### config.mk
export PLATFORM = ihp-sg13g2
export DESIGN_NAME = parking_lot_counter
export DESIGN_NICKNAME = d
export VERILOG_FILES = /design/src/rtl/parking_pkg.sv /design/src/rtl/parking_lane_decoder.sv /design/src/rtl/parking_lot_counter.sv
export SDC_FILE = /design/constraint.sdc
export NUM_CORES = 1
export LEC_CHECK = 0
export ABC_AREA = 0
export BUFFER_PORTS_ARGS = -buffer_cell sg13g2_buf_2
export CAP_MARGIN = 20
export CORE_MARGIN = 17
export CORE_UTILIZATION = 30
export CTS_BUF_LIST = sg13g2_buf_8
export CTS_CLUSTER_SIZE = 6
export DETAILED_ROUTE_END_ITERATION = 6
export HOLD_SLACK_MARGIN = 0.12
export PLACE_DENSITY = 0.47
export SETUP_SLACK_MARGIN = 0.3
export SLEW_MARGIN = 20
export SYNTH_ARGS = -nofsm -noshare
export SYNTH_HDL_FRONTEND = slang
export SYNTH_SLANG_ARGS = --single-unit
### constraint.sdc
create_clock -name clk -period 1.2 [get_ports clk]
set_input_delay 0.12 -clock clk [delete_from_list [all_inputs] [get_ports clk]]
set_output_delay 0.12 -clock clk [all_outputs]
set_load 0.02 [all_outputs]
### src/rtl/parking_pkg.sv
`default_nettype none
// parking_pkg: lane FSM states, sensor patterns and popcount helper for parking_lot_counter.
// Revision 1.0
package parking_pkg;

    typedef enum logic [2:0] {
        ST_IDLE     = 3'd0,
        ST_A1       = 3'd1,
        ST_B1       = 3'd2,
        ST_AB_IN    = 3'd3,
        ST_AB_OUT   = 3'd4,
        ST_IN_TAIL  = 3'd5,
        ST_OUT_TAIL = 3'd6
    } lane_state_t;

    // Sensor patterns are {a, b}; 1 = beam blocked.
    localparam logic [1:0] S_CLR = 2'b00;
    localparam logic [1:0] S_A   = 2'b10;
    localparam logic [1:0] S_B   = 2'b01;
    localparam logic [1:0] S_AB  = 2'b11;

    function automatic logic [3:0] popcount8(input logic [7:0] v);
        logic [3:0] n;
        n = 4'd0;
        for (int i = 0; i < 8; i++) begin
            n = n + {3'd0, v[i]};
        end
        return n;
    endfunction

endpackage
`default_nettype wire

### src/rtl/parking_lane_decoder.sv
`default_nettype none
// parking_lane_decoder: one lane's a/b sensor FSM with registered entry/exit pulses.
// Optional stall abort when PARKING_GATE_TIMEOUT_EN is defined. Revision 1.0
module parking_lane_decoder
    import parking_pkg::*;
#(
    parameter int TIMEOUT = 255
) (
    input  logic clk,
    input  logic reset,
    input  logic a,
    input  logic b,
    output logic entry_pulse,
    output logic exit_pulse,
    output logic timeout_pulse
);

    if (TIMEOUT < 1) begin : g_bad_timeout
        $error("parking_lane_decoder: TIMEOUT must be at least 1");
    end

    lane_state_t state;
    lane_state_t state_next;
    logic        entry_next;
    logic        exit_next;
    logic        armed;
    logic        timeout_hit;
    logic [1:0]  ab;

    assign ab = {a, b};

    always_comb begin
        state_next = state;
        entry_next = 1'b0;
        exit_next  = 1'b0;
        case (state)
            ST_IDLE: begin
                if (armed) begin
                    if (ab == S_A)      state_next = ST_A1;
                    else if (ab == S_B) state_next = ST_B1;
                end
            end
            ST_A1: begin
                if (ab == S_CLR)     state_next = ST_IDLE;
                else if (ab == S_AB) state_next = ST_AB_IN;
            end
            ST_B1: begin
                if (ab == S_CLR)     state_next = ST_IDLE;
                else if (ab == S_AB) state_next = ST_AB_OUT;
            end
            ST_AB_IN: begin
                if (ab == S_A)      state_next = ST_A1;
                else if (ab == S_B) state_next = ST_IN_TAIL;
            end
            ST_AB_OUT: begin
                if (ab == S_B)      state_next = ST_B1;
                else if (ab == S_A) state_next = ST_OUT_TAIL;
            end
            ST_IN_TAIL: begin
                if (ab == S_AB) begin
                    state_next = ST_AB_IN;
                end else if (ab == S_CLR) begin
                    state_next = ST_IDLE;
                    entry_next = 1'b1;
                end
            end
            ST_OUT_TAIL: begin
                if (ab == S_AB) begin
                    state_next = ST_AB_OUT;
                end else if (ab == S_CLR) begin
                    state_next = ST_IDLE;
                    exit_next  = 1'b1;
                end
            end
            default: state_next = ST_IDLE;
        endcase
    end

    always_ff @(posedge clk) begin
        if (reset) begin
            state       <= ST_IDLE;
            entry_pulse <= 1'b0;
            exit_pulse  <= 1'b0;
        end else begin
            state       <= timeout_hit ? ST_IDLE : state_next;
            entry_pulse <= entry_next;
            exit_pulse  <= exit_next;
        end
    end

`ifdef PARKING_GATE_TIMEOUT_EN
    localparam int TW = $clog2(TIMEOUT + 1);

    logic [TW-1:0] stall_cnt;

    // The counter holds cycles already spent in the current state, so the
    // abort lands on the TIMEOUT-th consecutive cycle in a non-IDLE state.
    assign timeout_hit = (state != ST_IDLE) && (state_next == state) &&
                         (stall_cnt == TW'(TIMEOUT - 1));

    always_ff @(posedge clk) begin
        if (reset) begin
            stall_cnt     <= '0;
            armed         <= 1'b1;
            timeout_pulse <= 1'b0;
        end else begin
            timeout_pulse <= timeout_hit;
            if (timeout_hit || (state_next != state) || (state == ST_IDLE))
                stall_cnt <= '0;
            else
                stall_cnt <= stall_cnt + 1'b1;
            if (timeout_hit)
                armed <= 1'b0;
            else if ((state == ST_IDLE) && (ab == S_CLR))
                armed <= 1'b1;
        end
    end
`else
    assign timeout_hit   = 1'b0;
    assign armed         = 1'b1;
    assign timeout_pulse = 1'b0;
`endif

endmodule
`default_nettype wire

### src/rtl/parking_lot_counter.sv
`default_nettype none
// parking_lot_counter: N_LANES gate decoders feeding a saturating occupancy counter with sticky err.
// Lane stall timeout enabled by PARKING_GATE_TIMEOUT_EN. Revision 1.0
module parking_lot_counter
    import parking_pkg::*;
#(
    parameter int N_LANES  = 2,
    parameter int CAPACITY = 100,
    parameter int CNT_W    = 8,
    parameter int TIMEOUT  = 255
) (
    input  logic               clk,
    input  logic               reset,
    input  logic [N_LANES-1:0] a,
    input  logic [N_LANES-1:0] b,
    input  logic               clear_err,
    output logic [CNT_W-1:0]   count,
    output logic               full,
    output logic               empty,
    output logic [N_LANES-1:0] entry_pulse,
    output logic [N_LANES-1:0] exit_pulse,
    output logic               err,
    output logic [N_LANES-1:0] timeout_pulse
);

    localparam int SW = CNT_W + 4;
    localparam logic signed [SW-1:0] CAP_S = SW'(CAPACITY);

    if ((N_LANES < 1) || (N_LANES > 8) || (CAPACITY >= (1 << CNT_W))) begin : g_bad_params
        $error("parking_lot_counter: illegal N_LANES/CAPACITY/CNT_W combination");
    end

    for (genvar i = 0; i < N_LANES; i++) begin : g_lane
        parking_lane_decoder #(
            .TIMEOUT (TIMEOUT)
        ) u_lane (
            .clk           (clk),
            .reset         (reset),
            .a             (a[i]),
            .b             (b[i]),
            .entry_pulse   (entry_pulse[i]),
            .exit_pulse    (exit_pulse[i]),
            .timeout_pulse (timeout_pulse[i])
        );
    end

    logic [3:0]            n_in;
    logic [3:0]            n_out;
    logic signed [SW-1:0]  sum;
    logic                  over;
    logic                  under;

    assign n_in  = popcount8(8'(entry_pulse));
    assign n_out = popcount8(8'(exit_pulse));

    // Four guard bits keep the signed sum clear of wrap for up to 8 lanes.
    always_comb begin
        sum   = signed'({4'b0000, count})
              + signed'({{(SW-4){1'b0}}, n_in})
              - signed'({{(SW-4){1'b0}}, n_out});
        over  = (sum > CAP_S);
        under = (sum < 0);
    end

    always_ff @(posedge clk) begin
        if (reset) begin
            count <= '0;
            err   <= 1'b0;
        end else begin
            if (over)       count <= CNT_W'(CAPACITY);
            else if (under) count <= '0;
            else            count <= sum[CNT_W-1:0];

            if (over || under) err <= 1'b1;
            else if (clear_err) err <= 1'b0;
        end
    end

    assign full  = (count == CNT_W'(CAPACITY));
    assign empty = (count == '0);

endmodule
`default_nettype wire

Yosys cells after proc, flatten, opt, wreduce, memory -nomap -nowiden

Cells that the tools add are included.

Register bits after elaboration: 19
Output and inout port bits: 17

Add/sub/neg operators: 4
$lt $le $gt $ge: 2
Equal/unequal tests: 29
Multiplexer cells: 36
Bitwise gates (word level): 4
Reductions and logical operators: 14

Operators by type and width:

| operator                                                                      | count |
|---|---|
| 3-bit 2-to-1 mux                                                              | 26 |
| 3-bit one-hot mux with 7 select lines                                         | 2 |
| 3-bit by 1-bit != test with 1-bit output, second input constant               | 10 |
| 3-bit == test, second input constant                                          | 6 |
| 7-bit 2-to-1 mux                                                              | 2 |
| 3-bit by 2-bit == test with 1-bit output, second input constant               | 4 |
| 10-bit by 8-bit > comparator with 1-bit output, second input constant         | 1 |
| 10-bit by 1-bit less-than comparator with 1-bit output, second input constant | 1 |
| 5-bit AND reduction                                                           | 2 |
| 9-bit by 2-bit subtractor with 10-bit output                                  | 1 |
| 8-bit by 2-bit adder with 9-bit output                                        | 1 |
| 2-bit == test, second input constant                                          | 4 |
| 8-bit by 7-bit == test with 1-bit output, second input constant               | 1 |
| 8-bit logical NOT                                                             | 1 |
| 2-bit OR reduction                                                            | 4 |
| 3-bit by 1-bit == test with 1-bit output, second input constant               | 2 |
| 3-bit logical NOT                                                             | 2 |
| 1-bit 2-to-1 mux                                                              | 6 |
| 1-bit by 1-bit adder with 2-bit output                                        | 2 |
| 2-bit by 1-bit == test with 1-bit output, second input constant               | 2 |
| 2-bit logical NOT                                                             | 2 |
| 1-bit NOT                                                                     | 4 |
| 3-bit OR reduction                                                            | 1 |
| 2-bit nonzero test                                                            | 1 |
| 1-bit logical OR                                                              | 1 |

Depth between registers and ports, before layout

Gate-level depths: netlist (run 1).

Depth after elaboration: 6
Depth in mapped cells: 9

Hierarchy

From an unflattened synthesis (run 1), not the netlist that was laid out.

Cells, all modules: 200
Area total of the unflattened synthesis: 2804.8 um2

Modules (own cells, without submodules):

| module               | times used | cells each | area each (um2) | seq. area each (um2) |
|---|---|---|---|---|
| parking_lot_counter  | 1          | 122        | 1676.4          | 440.9 |
| parking_lane_decoder | 2          | 39         | 564.2           | 244.9 |

Least setup slack after synthesis (run 1)

OpenSTA, ideal clock, no wires.

Path kind: flip-flop to flip-flop
Start point: register count[0]
End point: register count[2]
Data arrival time: 1.302 ns
Required time: 1.077 ns
Setup slack: -0.225 ns
Stages on the path, launching flop included: 9
Buffers on the path: 1
Clock period less this slack: 1.425 ns
Cells stage by stage: dfrbpq_1 buf_16 o21ai_1 nand4_1 a21oi_2 and4_1 mux2_2 and2_1 a21oi_1

Longest elaborated chain between the ends: 5
Elaborated cells between the ends (all ways): 6

RTL lines:

| item                                                   | RTL line                  | text |
|---|---|---|
| start: declaration                                     | parking_lot_counter.sv:17 | `output logic [CNT_W-1:0] count,` |
| start signal: assignment                               | parking_lot_counter.sv:70 | `if (over) count <= CNT_W'(CAPACITY);` |
| start signal: assignment                               | parking_lot_counter.sv:72 | `else count <= sum[CNT_W-1:0];` |
| 8-bit by 2-bit adder with 9-bit output *               | parking_lot_counter.sv:59 | `+ signed'({{(SW-4){1'b0}}, n_in})` |
| 9-bit by 2-bit subtractor with 10-bit output *         | parking_lot_counter.sv:60 | `- signed'({{(SW-4){1'b0}}, n_out});` |
| 10-bit by 1-bit less-than comparator with 1-bit output | parking_lot_counter.sv:62 | `under = (sum < 0);` |
| 7-bit 2-to-1 mux                                       | parking_lot_counter.sv:71 | `else if (under) count <= '0;` |
| 7-bit 2-to-1 mux *                                     | parking_lot_counter.sv:70 |  |

Mark *: on every way between the ends. The rest lies on a longest branch, timed or not.
A chain may end at the register's enable or synchronous reset.

Worst setup path after layout (run 1)

Start point: register count[0]
End point: register count[3]

Longest elaborated chain between the ends: 4
Elaborated cells between the ends (all ways): 5

RTL lines:

| item                                                                                                                     | RTL line |
|---|---|
| 8-bit by 2-bit adder with 9-bit output *                                                                                 | parking_lot_counter.sv:59 |
| 9-bit by 2-bit subtractor with 10-bit output *                                                                           | parking_lot_counter.sv:60 |
| 10-bit by 8-bit > comparator with 1-bit output or 10-bit by 1-bit less-than comparator with 1-bit output (tied branches) | parking_lot_counter.sv:61, parking_lot_counter.sv:62 |
| 3-bit OR reduction (no source line)                                                                                      | n/a |

Marks and branches as above.

==> results by group, run 1 <==
CTS
  – Num CTS Buffers: 5
  – Num Clock Sinks: 19
  – Later-pin clock latency in the skew report: roughly 0.14 ns
  – H-Tree Depth: 2
  – Bufs on Longest Clock Path: 2
  – Root Driver: buf_8
  – TritonCTS clock tree: built
  – Clock transition at path regs: ~0.03 ns

Critical path
  – Crit path max-delay cell type: dfrbpq_2
  – CP arrival: ~1.4 ns
  – Buffers & Inverters on Critical Path: 3
  – WP data required: between 1 and 1.5 ns
  – Startpoint types: flip-flop
  – Crit path kind: flip-flop to flip-flop
  – CP Max Fanout: 7
  – Setup crit end kind: flip-flop
  – Worst-path cell chain: buf_2, nor2_2, buf_1, or2_1, and4_1, nor4_2, buf_2, nand4_1, a21o_2, and4_1
  – Top delay family on crit path: simple AND/OR/NAND/NOR gates
  – Largest stage delay, worst path: approximately 0.22 ns

Yosys
  – Synth Warn #: 1
  – Seq cells post-synth: 19
  – Mux contribution to synthesized area: 0.0127
  – Largest family of logic cells by synthesized area: simple AND/OR/NAND/NOR gates
  – Compound-cell area share of the yosys netlist: 0.191
  – Yosys cell types: 36
  – Mapped cell area: approximately 3000 sq um
  – Post-Synthesis Mean Instance Area: roughly 13 sq um
  – Xor/xnor share of the synthesized area: 0.0580
  – Post-synthesis simple-gate area fraction: 0.331
  – Register area share after synthesis: 0.310
  – Synth Instances: ~230

GRT
  – Total track usage: 0.0526
  – Largest net degree at the start of global routing: 9
  – GR Overflow Total: 0
  – Initial antenna violation count: 0
  – Vias in the first global route: 1899
  – First-pass GRT wire length: about 11000 um

STA
  – Slew @ Worst Pin: 0.188 ns
  – Skew final: slightly below 0.002 ns
  – Setup TNS: -1.48 ns
  – RSZ-0062 raised after global routing: true
  – Hold Fails Final Rpt: 0
  – Fin crit share: 1.17
  – Setup WS post-layout: -0.198 ns
  – Maximum clock frequency: 715 MHz
  – Max-slew violations: 0
  – Max_slew headroom: 0.925
  – Final setup viols: 8
  – Max-fanout violation count: 0
  – Min Tclk post-route: around 1.4 ns

Routing
  – Vias: ~1.8k
  – Drt pass-1 iters: 4
  – Antenna Violating Nets Remaining: 0
  – Drt wl/cell: around 20 um
  – Number of remaining DRC errors: 0
  – Starting DRT DRC Count: 57
  – Vias per cell: 5.25
  – WL final: ~6700 um

Power and ir drop
  – VDD IR-drop max: slightly above 5000 uV
  – Pleak: between 300 and 400 nW
  – Power per cell area: about 380 nW/um^2

Finish
  – # diodes: 0
  – Finished Core Util: 0.436
  – Filler Cells Inserted: between 600 and 700
  – Area growth syn-to-layout: 36.2%
  – Net count, final: 348
  – Fraction of layout cells with a size suffix above 1: 0.216

Floorplan
  – Well Taps: 0
  – Die area: 18000 sq um
  – Ports: 24
  – Core area: about 9400 sq um
  – Die Y: about 130 um
  – Row count: 25
  – Initial Util: 0.320
  – DIE WIDTH: 134 um

Flow run
  – Max Cap Violations: 0

Min path
  – Worst hold path class: primary input to flip-flop

Outcome
  – Failing checks: setup timing
  – Status: finished, violations left

Placement
  – Post-DP HPWL: approximately 5300 um
  – GP Congestion: 0.484
  – I/O Buffers: 21
==> synthesized netlist by cell type <==
cell type	n	share of area
a21o_1	7	0.030
a21oi_1	17	0.051
a21oi_2	1	0.0048
a221oi_1	3	0.014
a22oi_1	10	0.036
and2_1	11	0.033
and3_1	2	0.0085
and4_1	9	0.043
buf_1	11	0.027
buf_16	1	0.015
buf_2	4	0.012
buf_4	2	0.0097
buf_8	1	0.0079
dfrbpq_1	19	0.31
inv_1	12	0.022
mux2_1	1	0.0060
mux2_2	1	0.0066
nand2_1	9	0.022
nand2b_1	8	0.024
nand3_1	7	0.021
nand3b_1	5	0.021
nand4_1	3	0.011
nor2_1	23	0.056
nor2b_1	6	0.018
nor2b_2	1	0.0042
nor3_1	9	0.027
nor4_1	3	0.011
o21ai_1	18	0.054
or2_1	6	0.018
or2_2	1	0.0036
or3_1	1	0.0042
or4_1	1	0.0048
tiehi	1	0.0024
tielo	1	0.0024
xnor2_1	9	0.043
xor2_1	3	0.014
==> metrics by stage <==
stage,instance area (sq um),instances,hold slack (ns),setup slack [ns],total power (W)
2_1_floorplan,3190,247,0.173,-0.112,0.00101
3_3_place_gp,3730,322,0.322,-0.251,0.00107
3_5_place_dp,3730,322,0.321,-0.278,0.00108
4_1_cts,4030,339,0.178,-0.191,0.00158
5_1_grt,4090,342,0.182,-0.278,0.00163
6_report,4090,342,0.172,-0.198,0.00157
==> final cells by class <==
class	instances	area (sq um)	share of cell area
Inverter	12	65.3	0.0160
Timing Repair Buffer	106	920	0.225
Sequential cell	19	945	0.231
Multi-Input combinational cell	175	1870	0.457
Clock buffer	5	118	0.0288
Tie cell	22	160	0.0390
Clock inverter	3	16.3	0.00399
==> path summary, 6_finish.rpt <==
check	startpoint	to	slack, ns	cells after the start
setup / recovery	count[0]	count[3]	-0.20	10
hold / removal	reset	err	0.17	2
setup reg to reg	count[0]	count[3]	-0.20	10
hold reg to reg	g_lane[1].u_lane.state[0]	g_lane[1].u_lane.entry_pulse	0.32	2
==> state kept, by name (all words and copies together), names as in the netlist <==
name                       cells
g_lane.u_lane.state            6
err                            1
g_lane.u_lane.exit_pulse       2
count                          8
g_lane.u_lane.entry_pulse      2
==> per-layer routing <==
layer / track usage / part of all wire / vias up / wire [um]
Metal3: 0.0873 / 0.46 / 14 / 3080
Metal4: 0 / 0.011 / 0 / 77
Metal2: 0.128 / 0.53 / 771 / 3570
Metal1: - / - / 1009 / -
Metal5: 0 / 0 / - / 0
==> what timing repair did <==
| item | CTS | global route |
|---|---|---|
| gates resized for setup | 18 | 12 |
| pin swaps | 15 | 18 |
| setup buffers | 9 | 3 |
| hold buffers | 0 | 0 |
| setup endpoints to repair | 10 | 13 |
==> cell families after synthesis <==
logic type             after synthesis
multiplexers                         2
AO/OA/AOI/OAI                       56
AND/OR/NAND/NOR                    105
buffers and inverters               31
XOR/XNOR                            12
flip-flops                          19
other                                2
==> worst register-to-register path, stage by stage, from the launching register on <==
cell      delay, ns
dfrbpq_2       0.22
buf_2          0.10
nor2_2         0.05
buf_1          0.07
or2_1          0.12
and4_1         0.10
nor4_2         0.14
buf_2          0.11
nand4_1        0.09
a21o_2         0.20
and4_1         0.10
==> cells in the final DEF (no fill, tap or decap), types with 5 or more instances in the layout <==
cell type / count
nor3_1: 6
nand3_1: 7
dfrbpq_2: 8
and2_1: 11
buf_2: 38
a21oi_1: 13
xnor2_1: 9
a21o_1: 6
nand3b_1: 5
buf_8: 10
o21ai_1: 18
a22oi_1: 10
and4_1: 9
buf_1: 63
nor2_1: 20
a21oi_2: 5
nand2b_1: 8
dfrbpq_1: 11
tiehi: 19
nand2_1: 9
inv_1: 15
or2_1: 6
nor2b_1: 6
==> power by group <==
| group | total [W] | internal [W] | switching [W] |
|---|---|---|---|
| clock | 0.000491 | 0.000314 | 0.000176 |
| sequential | 0.000901 | 0.000885 | 0.0000164 |
| combinational | 0.000179 | 0.0000780 | 0.000100 |
Note: power is estimated with default switching activity, not from simulation.
==> run 2: changes to the inputs <==
--- a/config.mk
+++ b/config.mk
@@ -5,7 +5,7 @@
 export SDC_FILE = /design/constraint.sdc
 export NUM_CORES = 1
 export LEC_CHECK = 0
-export ABC_AREA = 0
+export ABC_AREA = 1
 export BUFFER_PORTS_ARGS = -buffer_cell sg13g2_buf_2
 export CAP_MARGIN = 20
 export CORE_MARGIN = 17
@@ -14,7 +14,7 @@
 export CTS_CLUSTER_SIZE = 6
 export DETAILED_ROUTE_END_ITERATION = 6
 export HOLD_SLACK_MARGIN = 0.12
-export PLACE_DENSITY = 0.47
+export PLACE_DENSITY = 0.48
 export SETUP_SLACK_MARGIN = 0.3
 export SLEW_MARGIN = 20
 export SYNTH_ARGS = -nofsm -noshare
==> run 2 against run 1 <==
Net effect:
- clock power about the same
- largest power group is now combinational cells
- fmax down 11%
- register-to-register slack worse by 0.17 ns
- the run still ends with setup timing unresolved
==> results by group, run 2 <==
STA
  – Fin crit share: 1.31
  – Maximum clock frequency: ~640 MHz
  – Max-slew violations: 0
  – Setup WS post-layout: -0.373 ns
  – Final setup viols: 8
  – Skew final: 0.00306 ns
  – Max_slew headroom: 0.920
  – RSZ-0062 raised after global routing: true
  – Hold WS: between 0.15 and 0.2 ns
  – Min Tclk post-route: between 1.5 and 2 ns
  – Hold Fails Final Rpt: 0
  – Slew @ Worst Pin: 0.201 ns
  – Max-fanout violation count: 0

CTS
  – H-Tree Depth: 2
  – Later-pin clock latency in the skew report: ~0.14 ns
  – Num Clock Sinks: 19
  – Root Driver: buf_8
  – Clock transition at path regs: around 0.030 ns
  – TritonCTS clock tree: built
  – Bufs on Longest Clock Path: 2
  – Num CTS Buffers: 5

Critical path
  – Largest stage delay, worst path: roughly 0.20 ns
  – Worst-path cell chain: nand2_2, a21oi_2, xnor2_1, nor2b_2, nand2_2, nand2_2, nand3_1, nand2_2, nand3_1, nand2_2, nand2_2, nand2_2, nand3_1, nor2_1
  – CP arrival: roughly 1.6 ns
  – WP data required: between 1 and 1.5 ns
  – Crit path max-delay cell type: dfrbpq_2
  – Top delay family on crit path: simple AND/OR/NAND/NOR gates
  – Buffers & Inverters on Critical Path: 0
  – Most common cell on crit path: nand2_2
  – Startpoint types: flip-flop
  – Setup crit end kind: flip-flop
  – CP Max Fanout: 5
  – Crit path kind: flip-flop to flip-flop

Flow run
  – Max Cap Violations: 0

Outcome
  – Failing checks: setup timing
  – Status: finished, violations left

Routing
  – Vias per cell: 4.68
  – Starting DRT DRC Count: 77
  – Vias: ~1.5k
  – Drt pass-1 iters: 4
  – Number of remaining DRC errors: 0
  – WL final: between 5000 and 6000 um
  – Antenna Violating Nets Remaining: 0
  – Drt wl/cell: about 16 um

GRT
  – First-pass GRT wire length: between 8000 and 9000 um
  – Largest net degree at the start of global routing: 8
  – Total track usage: 0.0465
  – Vias in the first global route: 1505
  – Initial antenna violation count: 0
  – GR Overflow Total: 0

Yosys
  – Most common cell in the netlist: nand2_1
  – Synth Warn #: 1
  – Cell taking the most area after synthesis: dfrbpq_1
  – Synth Instances: ~220
  – Post-Synthesis Mean Instance Area: ~12 sq um
  – Mapped cell area: 2620 sq um
  – Yosys cell types: 26
  – Register area share after synthesis: 0.355
  – Commonest cells post-synth: nand2_1, inv_1, nor2_1
  – Top_reg_cell synth: dfrbpq_1
  – Seq cells post-synth: 19
  – Top post-synthesis cells by area: dfrbpq_1, nand2_1, nor2_1
  – Top cell type's share of synthesized area: 0.355

Placement
  – GP Congestion: between 0.4 and 0.5
  – Post-DP HPWL: roughly 4000 um
  – DP Area: around 3200 sq um
  – DP Cell Count: 293
  – Pre-CTS setup slack: -0.357 ns
  – I/O Buffers: 21

Floorplan
  – Die area: between 15000 and 20000 sq um
  – Core area: 8450 sq um
  – DIE WIDTH: between 100 and 150 um
  – Initial Util: 0.310
  – Ports: 24
  – Well Taps: 0
  – Row count: 24
  – Die Y: 127 um

Power and ir drop
  – Combinational group share of total power: 0.545
  – Switching share of power: 0.368
  – VDD IR-drop max: 19500 uV
  – Sequential Power Share: 0.321
  – Pleak: approximately 300 nW
  – Tot Pwr: 0.00364 W
  – Pint: 0.00230 W
  – Part of the power in the clock network: 0.135
  – NetSw: about 0.0013 W
  – Power per cell area: 962 nW/um^2

Min path
  – Worst hold path class: primary input to flip-flop

Finish
  – Final cell count without fillers: ~330
  – # diodes: 0
  – Fraction of layout cells with a size suffix above 1: 0.285
  – Most frequent cells in the layout: buf_1, buf_2, nor2_1, nand2_1, inv_1
  – Net count, final: roughly 330
  – Number of flip-flops in the largest register: 8
  – Area growth syn-to-layout: 44.4%
  – Most common cell after layout, fill and taps aside: buf_1
  – Largest registers: count (8), g_lane.u_lane.state (6)
  – Biggest register: count
  – Filler Cells Inserted: between 500 and 600
  – Post-route cell area: between 3000 and 4000 sq um
## run 2: cell count changes after synthesis, moves of 9 or more
cell and change:
a21oi_1 -9, o21ai_1 -10, and4_1 -9, nand2_1 +25, and2_1 -11, inv_1 +20
## run 2: worst paths after layout
path / start / endpoint / slack [ns] / cells past startpoint
hold reg to reg: g_lane[1].u_lane.state[2] / g_lane[1].u_lane.state[2] / 0.33 / 2
setup / recovery: g_lane[1].u_lane.exit_pulse / count[3] / -0.37 / 14
setup reg to reg: g_lane[1].u_lane.exit_pulse / count[3] / -0.37 / 14
hold / removal: reset / g_lane[1].u_lane.state[2] / 0.16 / 2
## run 2: area by class of cell
type / count / area, sq um / area share
multi-input combinational: 158 / 1590 / 0.420
sequential: 19 / 947 / 0.250
timing repair buffer: 87 / 744 / 0.197
inverter: 32 / 209 / 0.0552
clock buffer: 5 / 118 / 0.0312
tie: 22 / 160 / 0.0422
clock inverter: 3 / 16.3 / 0.00432
## run 2: power by group through the flow
stage	sequential [W]	combinational [W]	clock, W
after floorplan	0.00119	0.00102	0
after global placement	0.00116	0.00158	0
after detailed placement	0.00116	0.00159	0
after CTS	0.00116	0.00181	0.000507
after global routing	0.00118	0.00222	0.000542
final	0.00117	0.00198	0.000490
## run 2: timing repair
action,4_1_cts,5_1_grt
gates resized for setup,31,22
setup buffers,14,11
hold buffers,0,0
pin swaps,8,19
setup endpoints to repair,14,14
## run 2: per-stage QoR
step	setup TNS [ns]	util
2_1_floorplan	-1.40	-
3_3_place_gp	-2.61	0.384
3_5_place_dp	-2.67	0.384
4_1_cts	-2.41	0.426
5_1_grt	-3.98	0.448
6_report	-2.79	0.448
## run 2: layer usage
layer,GRT usage,share of wire,vias up,wire length (um)
Metal5,0,0,-,0
Metal2,0.122,0.59,594,3140
Metal3,0.0700,0.39,21,2060
Metal4,0,0.023,0,123
Metal1,-,-,911,-
## run 2: logic make-up after synthesis
kind of cell | count (synthesis) | share of synthesized area
other | 2 | 0.00554
AOI/OAI and AO/OA | 24 | 0.0962
DFF | 19 | 0.355
and+or+nand+nor | 126 | 0.413
buffers and inverters | 39 | 0.0859
xor gates and xnor gates | 8 | 0.0443
